### src/rtl/pipeline_pkg.sv
// rtl/pipeline_pkg.sv - shared MEM/WB types, load encodings and width defaults
package pipeline_pkg;

  localparam int DATA_W_DEF = 32;
  localparam int REG_AW_DEF = 5;

  typedef enum logic [2:0] {
    LT_LW  = 3'b000,
    LT_LH  = 3'b001,
    LT_LHU = 3'b010,
    LT_LB  = 3'b011,
    LT_LBU = 3'b100
  } load_type_t;

  typedef struct packed {
    logic                  valid;
    logic                  reg_write;
    logic [REG_AW_DEF-1:0] rd;
    logic [DATA_W_DEF-1:0] wb_data;
    logic                  misaligned;
  } mem_wb_bus_t;

endpackage

### src/rtl/load_align.sv
// rtl/load_align.sv - combinational sub-word load lane select, extension and alignment check
module load_align
  import pipeline_pkg::*;
(
  input  logic [2:0]            load_type,
  input  logic [1:0]            addr_lo,
  input  logic [DATA_W_DEF-1:0] read_data,
  output logic [DATA_W_DEF-1:0] load_data,
  output logic                  misaligned
);

  logic [7:0]  byte_sel;
  logic [15:0] half_sel;

  // Pick the addressed byte and halfword lanes (little-endian).
  always_comb begin
    byte_sel = read_data[7:0];
    case (addr_lo)
      2'd0:    byte_sel = read_data[7:0];
      2'd1:    byte_sel = read_data[15:8];
      2'd2:    byte_sel = read_data[23:16];
      default: byte_sel = read_data[31:24];
    endcase
    half_sel = addr_lo[1] ? read_data[31:16] : read_data[15:0];
  end

  // Extend the selected lane; unknown load types behave as word loads.
  always_comb begin
    load_data  = read_data;
    misaligned = 1'b0;
    case (load_type)
      LT_LH: begin
        load_data  = {{16{half_sel[15]}}, half_sel};
        misaligned = addr_lo[0];
      end
      LT_LHU: begin
        load_data  = {16'h0000, half_sel};
        misaligned = addr_lo[0];
      end
      LT_LB: begin
        load_data  = {{24{byte_sel[7]}}, byte_sel};
      end
      LT_LBU: begin
        load_data  = {24'h000000, byte_sel};
      end
      default: begin
        load_data  = read_data;
        misaligned = |addr_lo;
      end
    endcase
  end

endmodule

### src/rtl/mem_wb_stage.sv
// rtl/mem_wb_stage.sv - MEM/WB pipeline register with load alignment; optional MEM_WB_PERF_CNT_EN counters
module mem_wb_stage
  import pipeline_pkg::*;
#(
  parameter int DATA_W = DATA_W_DEF,
  parameter int REG_AW = REG_AW_DEF
) (
  input  logic              clk,
  input  logic              rst_i,
  input  logic              stall_i,
  input  logic              flush_i,
  input  logic              valid_i,
  input  logic              RegWrite_i,
  input  logic              MemtoReg_i,
  input  logic              MemRead_i,
  input  logic [2:0]        LoadType_i,
  input  logic [DATA_W-1:0] addr_i,
  input  logic [DATA_W-1:0] read_data_i,
  input  logic [REG_AW-1:0] rd_i,
`ifdef MEM_WB_PERF_CNT_EN
  output logic [31:0]       load_cnt_o,
  output logic [31:0]       misalign_cnt_o,
`endif
  output logic              valid_o,
  output logic              RegWrite_o,
  output logic [REG_AW-1:0] rd_o,
  output logic [DATA_W-1:0] wb_data_o,
  output logic              misaligned_o
);

  logic [DATA_W-1:0] load_data;
  logic              align_fault;
  logic              is_load;
  logic              load_mis;
  mem_wb_bus_t       d_bus;
  mem_wb_bus_t       q_bus;

  load_align u_load_align (
    .load_type  (LoadType_i),
    .addr_lo    (addr_i[1:0]),
    .read_data  (read_data_i),
    .load_data  (load_data),
    .misaligned (align_fault)
  );

  // D-side: build the next MEM/WB contents from the MEM-stage inputs.
  always_comb begin
    is_load           = valid_i & MemRead_i;
    load_mis          = is_load & align_fault;
    d_bus             = '0;
    d_bus.valid       = valid_i;
    d_bus.misaligned  = load_mis;
    // A faulting load still reaches WB (for the trap) but must not write.
    d_bus.reg_write   = valid_i & RegWrite_i & (rd_i != '0) & ~load_mis;
    d_bus.rd          = rd_i;
    d_bus.wb_data     = (MemtoReg_i & MemRead_i) ? load_data : addr_i;
  end

  // Pipeline register: reset > flush > stall > capture.
  always_ff @(posedge clk) begin
    if (rst_i) begin
      q_bus <= '0;
    end else if (flush_i) begin
      q_bus <= '0;
    end else if (!stall_i) begin
      q_bus <= d_bus;
    end
  end

  assign valid_o      = q_bus.valid;
  assign RegWrite_o   = q_bus.reg_write;
  assign rd_o         = q_bus.rd;
  assign wb_data_o    = q_bus.wb_data;
  assign misaligned_o = q_bus.misaligned;

`ifdef MEM_WB_PERF_CNT_EN
  logic [31:0] load_cnt;
  logic [31:0] misalign_cnt;

  // Count loads (and faulting loads) that actually enter WB.
  always_ff @(posedge clk) begin
    if (rst_i) begin
      load_cnt     <= '0;
      misalign_cnt <= '0;
    end else if (!flush_i && !stall_i && is_load) begin
      load_cnt <= load_cnt + 32'd1;
      if (load_mis) begin
        misalign_cnt <= misalign_cnt + 32'd1;
      end
    end
  end

  assign load_cnt_o     = load_cnt;
  assign misalign_cnt_o = misalign_cnt;
`endif

endmodule
### config.mk
export PLATFORM = asap7
export DESIGN_NAME = mem_wb_stage
export DESIGN_NICKNAME = d
export VERILOG_FILES = /design/src/rtl/pipeline_pkg.sv /design/src/rtl/load_align.sv /design/src/rtl/mem_wb_stage.sv
export SDC_FILE = /design/constraint.sdc
export NUM_CORES = 1
export LEC_CHECK = 0
export BUFFER_PORTS_ARGS = -buffer_cell BUFx2_ASAP7_75t_R
export CAP_MARGIN = 10
export CORE_AREA = 2.5 2.5 14 14.2
export CORNER = BC
export CTS_CLUSTER_DIAMETER = 10
export DETAILED_ROUTE_END_ITERATION = 8
export DIE_AREA = 0 0 16.5 16.7
export GPL_TIMING_DRIVEN = 0
export PLACE_DENSITY = 0.65
export SKIP_LAST_GASP = 1
export SLEW_MARGIN = 20
export SYNTH_ARGS = -nofsm -noshare
export SYNTH_HDL_FRONTEND = slang
export SYNTH_SLANG_ARGS = --single-unit
### constraint.sdc
# times in ps, capacitances in fF
create_clock -name clk -period 150 [get_ports clk]
set_clock_uncertainty 5 [all_clocks]
set_input_delay 7.5 -clock clk [delete_from_list [all_inputs] [get_ports clk]]
set_output_delay 7.5 -clock clk [all_outputs]
set_load 1 [all_outputs]
==> results.yml, run 1 <==
yosys:
  yosysSeqAreaShare: 0.301
  synth_common_cells: "INVx1 (52), DFFHQNx1 (40), AO21x1 (35), OA21x2 (35), AND2x2 (33)"
  synth.most_common_cell: "INVx1"
  synthCells: 332
  synth_flop_cell: "DFFHQNx1"
  syn_avg_cell_area_um2: 0.117
  yosysWarnings: 1
  synth-async-reset-ratio: 0
  ys_top_cells_by_area: "DFFHQNx1 (30%), OA211x2 (9.6%), OA21x2 (9.2%)"
  yosysTopAreaCell: "DFFHQNx1"
  synth_top_area_share: 0.301
  synth.distinct_cells: 30
  synth-seq-cells: 40
  netlist_area_um2: 38.7
  syn_nets: 412
cts:
  insertion_delay_ps: 43
  numCtsBuffers: 5
  cts_sinks: 40
  path_clk_slew_ps: 18
  ctsRootBufferMaster: "BUFx4"
  cts_tree: "done"
  cts_max_level: 2
  cts_buffer_depth: 2
  cts.repair.resized: 0
layout:
  finalInstanceArea_um2: 55.6
  num-fill-cells: 702
  diodes: 0
  nets: 600
  area_delta_synth_final_pct: 43.4
  seqCellArea_um2: 11.7
  drive_above_1_share: 0.633
  multiInputGateArea_um2: 22.8
global_routing:
  grt_max_degree: 13
  grt_pass1_wl_um: 2090
  overflow: 0
  grtUsageTotal: 0.0611
  first_global_vias: 3733
critical_path:
  cp.required_ps: 180
  critPathTopFamily: "compound AO/OA/AOI/OAI gates"
  cp_max_fo: 9
  slowest_stage: "XOR2x2"
  crit_path_end_kind: "flip-flop"
  start_kind: "primary input"
  crit_top_cell: "BUFx2"
  crit_chain: "BUFx2, XOR2x2, AND2x2, AO21x2, AO221x1, AO32x1, BUFx2"
  crit_buf_inv: 2
  slowest_delay_ps: 29
  worstSetupPathType: "primary input to flip-flop"
  cp_data_arrival_time_ps: 167
placement:
  dp_hpwl_um: 1170
  routabilityCongestion: 0.586
  port_buffers: 118
  placed_cell_area_um2: 49.8
route:
  vias_per_cell: 6.52
  wl_per_cell_um: 2.37
  wl_um: 1430
  drc: 0
  drtIter0Drc: 101
  wl_m4_um: 214
  wl_m2_um: 510
  dr.pass1.iters: 4
  vias: 3940
  m3_wirelength_um: 605
  ant_nets: 0
timing:
  worstMarginPinSlew_ps: 52.6
  fin_crit_ps: 137
  rsz0062_at_grt: "no"
  slew_headroom: 0.836
  drv_slew: 0
  clock.fmax_ghz: 7.30
  setup_viol: 0
  finalHoldViolCount: 0
  tns_ps: 0
  fin_crit_sh: 0.914
floorplanning:
  core_area_um2: 130
  die_height_um: 16.7
  dieArea_um2: 276
  start_util: 0.298
  ios: 120
  rows: 42
  fp.dieW_um: 16.5
status:
  status: "finished clean"
pwr:
  p_per_area_nw_per_um2: 20100
  peakVddDrop_mv: 6.75
  total_power_mw: 1.11
  leakagePower_nw: 34.8
run:
  cap_violations: 0
hold_path:
  hold_class: "primary input to flip-flop"
## flip-flops by register name, summed over array words and instances, names as in the netlist
name	cells
wb_data_o	32
rd_o	5
RegWrite_o	1
misaligned_o	1
valid_o	1
## placed cells by master, fill, tap and decap left out, types with 6 or more instances in the layout
cell      count
BUFx2       198
INVx1        52
DFFHQNx1     40
OA21x2       35
AO21x1       35
AND2x2       33
OA211x2      32
AO32x1       16
AO221x1      15
NAND2x1      13
AND3x1        6
OR2x2         6
## final timing paths
| kind | to | start | slack (ps) | depth (start not counted) |
|---|---|---|---|---|
| worst min-delay path | wb_data_o[12]$_SDFFE_PP0N_ | read_data_i[12] | 2 | 4 |
| worst max register to register | RegWrite_o$_SDFFE_PP0N_ | RegWrite_o$_SDFFE_PP0N_ | 47 | 5 |
| worst min register to register | wb_data_o[2]$_SDFFE_PP0N_ | wb_data_o[2]$_SDFFE_PP0N_ | 42 | 2 |
| worst max-delay path | wb_data_o[8]$_SDFFE_PP0N_ | LoadType_i[1] | 13 | 7 |
## cell families (layout without fill, tap and decap cells)
kind of cell	count (synthesis)	count (layout)	synth area share
buffers and inverters	77	265	0.110
AND/OR/NAND/NOR	72	72	0.168
flip-flops	40	40	0.301
XOR/XNOR	2	2	0.00866
AO/OA/AOI/OAI	141	141	0.412
## where the power goes
group	internal [mW]	switching [mW]
combinational	0.188	0.151
clock	0.213	0.139
sequential	0.420	0.00425
total	0.821	0.294
## worst min-delay path, cell delays in order
cell and delay, ps:
BUFx2 12, AO221x1 18, AO32x1 13, BUFx2 13
## final cells by class
cell class | count | share of cell area
Sequential cell | 40 | 0.210
Timing Repair Buffer | 181 | 0.237
Buffer | 22 | 0.0323
Clock buffer | 7 | 0.0213
Inverter | 55 | 0.0443
Tap cell | 84 | 0.0441
Multi-Input combinational cell | 215 | 0.411
## metrics by stage
step / hold WS, ps / util / setup WS [ps] / std cells
2_1_floorplan: -2.24 / - / 4.46 / 332
3_3_place_gp: 11.3 / 0.384 / -21.5 / 534
3_5_place_dp: 11.7 / 0.384 / -22.8 / 534
4_1_cts: 1.40 / 0.428 / 16.1 / 604
5_1_grt: 1.24 / 0.428 / 12.4 / 604
6_report: 2.30 / 0.428 / 12.9 / 604
## metal layers
| metal | share of wire | vias to the layer above | GRT usage |
|---|---|---|---|
| M1 | - | 1550 | - |
| M2 | 0.36 | 2043 | 0.125 |
| M3 | 0.42 | 275 | 0.110 |
| M4 | 0.15 | 72 | 0.0376 |
| M5 | 0.071 | 0 | 0.0282 |
| M6 | 0 | 0 | 0 |
| M7 | 0 | - | 0 |
## repair_timing
action                                  4_1_cts  5_1_grt
endpoints found under the setup margin        0        0
hold endpoints to repair                     37        0
hold buffers                                 63        0
setup buffers                                 0        0
No activity file was read; power rests on OpenSTA's default activity.
==> inputs of run 2 (changes only) <==
--- a/config.mk
+++ b/config.mk
@@ -14,6 +14,7 @@
 export DIE_AREA = 0 0 16.5 16.7
 export GPL_TIMING_DRIVEN = 0
 export PLACE_DENSITY = 0.65
+export RECOVER_POWER = 50
 export SKIP_LAST_GASP = 1
 export SLEW_MARGIN = 20
 export SYNTH_ARGS = -nofsm -noshare
==> results.yml, run 2 (synthesis results as in run 1) <==
status:
  status: "finished clean"
critical_path:
  reg2reg_to: "RegWrite_o$_SDFFE_PP0N_"
  crit_path_end_kind: "flip-flop"
  cp-endpoint: "wb_data_o[8]$_SDFFE_PP0N_"
  r2r_start: "RegWrite_o$_SDFFE_PP0N_"
  regToRegSetupSlack_ps: 47
  start_kind: "primary input"
  cp_max_fo: 9
  r2r_cells: 5
  cp.required_ps: 180
  cp_data_arrival_time_ps: 164
  worstSetupPathType: "primary input to flip-flop"
  cp-startpoint: "LoadType_i[1]"
cts:
  insertion_delay_ps: 43
  path_clk_slew_ps: 18
  cts_setup_buffers: 0
  cts_tree: "done"
  cts_sinks: 40
  cts_buffer_depth: 2
  cts.repair.resized: 0
  ctsRootBufferMaster: "BUFx4"
  numCtsBuffers: 5
  cts_max_level: 2
placement:
  routabilityCongestion: 0.586
  port_buffers: 118
  dp_hpwl_um: 1170
  place_ws_ps: -22.8
  dp.cells: 534
global_routing:
  grtUsageTotal: 0.0611
  grt_max_degree: 13
  first_global_vias: 3733
  grt_pass1_wl_um: 2090
  overflow: 0
timing:
  fin_crit_sh: 0.895
  fin_crit_ps: 134
  setup_viol: 0
  fin_ws_ps: 15.7
  clock.fmax_ghz: 7.45
  finalHoldViolCount: 0
  drv_slew: 0
  rsz0062_at_grt: "no"
  slew_headroom: 0.835
  tns_ps: 0
  worstMarginPinSlew_ps: 52.7
layout:
  final_common_cell: "BUFx2"
  diodes: 0
  nets: 600
  largest_reg_flops: 32
  seqCellArea_um2: 11.7
  drive_above_1_share: 0.629
  finalNonFillerCells: 604
  num-fill-cells: 703
  multiInputGateArea_um2: 22.8
  mostFrequentLayoutCells: "BUFx2 (199), INVx1 (53), DFFHQNx1 (40)"
  area_delta_synth_final_pct: 43.2
hold_path:
  hold_start: "read_data_i[12]"
  hold_class: "primary input to flip-flop"
floorplanning:
  fp.dieW_um: 16.5
  ios: 120
  rows: 42
  dieArea_um2: 276
  start_util: 0.298
  die_height_um: 16.7
  core_area_um2: 130
route:
  ant_nets: 0
  vias: 3968
  wl_per_cell_um: 2.37
  drtIter0Drc: 100
  vias_per_cell: 6.57
  wl_um: 1430
  drc: 0
  dr.pass1.iters: 4
pwr:
  total_power_mw: 1.11
  peakVddDrop_mv: 6.74
  p_per_area_nw_per_um2: 20100
  leakagePower_nw: 34.7
run:
  cap_violations: 0
[run 2: cell count changes in the layout (fill, tap and decap cells not counted)]
| cell | delta |
|---|---|
| BUFx2 | +1 |
| BUFx3 | -1 |
| INVx1 | +1 |
| INVx2 | -1 |
| NOR2x1 | +1 |
| NOR2x2 | -1 |
[run 2: how the worst min path moves through the flow]
stage | to | slack [ps] | cells past startpoint
after floorplan | RegWrite_o$_SDFFE_PP0N_ | -2 | 1
after global placement | RegWrite_o$_SDFFE_PP0N_ | 11 | 2
after detailed placement | RegWrite_o$_SDFFE_PP0N_ | 12 | 2
after CTS | wb_data_o[0]$_SDFFE_PP0N_ | 1 | 4
after global routing | rd_o[4]$_SDFFE_PP0N_ | 1 | 3
final | wb_data_o[12]$_SDFFE_PP0N_ | 2 | 4
[run 2: power breakdown]
part           switching [mW]  internal (mW)
sequential            0.00425          0.420
clock                   0.139          0.213
combinational           0.150          0.187
[run 2: metrics by stage]
stage / area (µm²) / utilization / hold WS (ps)
floorplan: 38.7 / - / -2.24
finish: 55.5 / 0.427 / 2.27
global route: 55.5 / 0.427 / 1.24
global placement: 49.8 / 0.384 / 11.3
CTS: 55.6 / 0.428 / 1.40
detailed placement: 49.8 / 0.384 / 11.7
[run 2: critical path, cell delays in order]
cell and delay [ps]:
BUFx2 16, XOR2x2 28, AND2x2 23, AO21x2 28, AO221x1 26, AO32x1 19
BUFx2 13
[run 2: routing by layer]
metal / wire, µm / share of wire / global-route usage / vias to the layer above
M1: - / - / - / 1550
M2: 510 / 0.36 / 0.125 / 2057
M3: 609 / 0.42 / 0.110 / 289
M4: 212 / 0.15 / 0.0376 / 72
M5: 102 / 0.071 / 0.0282 / 0
M6: 0 / 0 / 0 / 0
M7: 0 / 0 / 0 / -
[run 2: what timing repair did]
| action | in CTS | in global routing |
|---|---|---|
| hold buffers | 63 | 0 |
| hold endpoints to repair | 37 | 0 |
| setup endpoints to repair | 0 | 0 |
[run 2: cell type report]
class / instances / area share
tap: 84 / 0.0442
sequential: 40 / 0.210
buffer: 22 / 0.0321
inverter: 55 / 0.0442
clock buffer: 7 / 0.0213
multi-input combinational: 215 / 0.410
timing repair buffer: 181 / 0.238
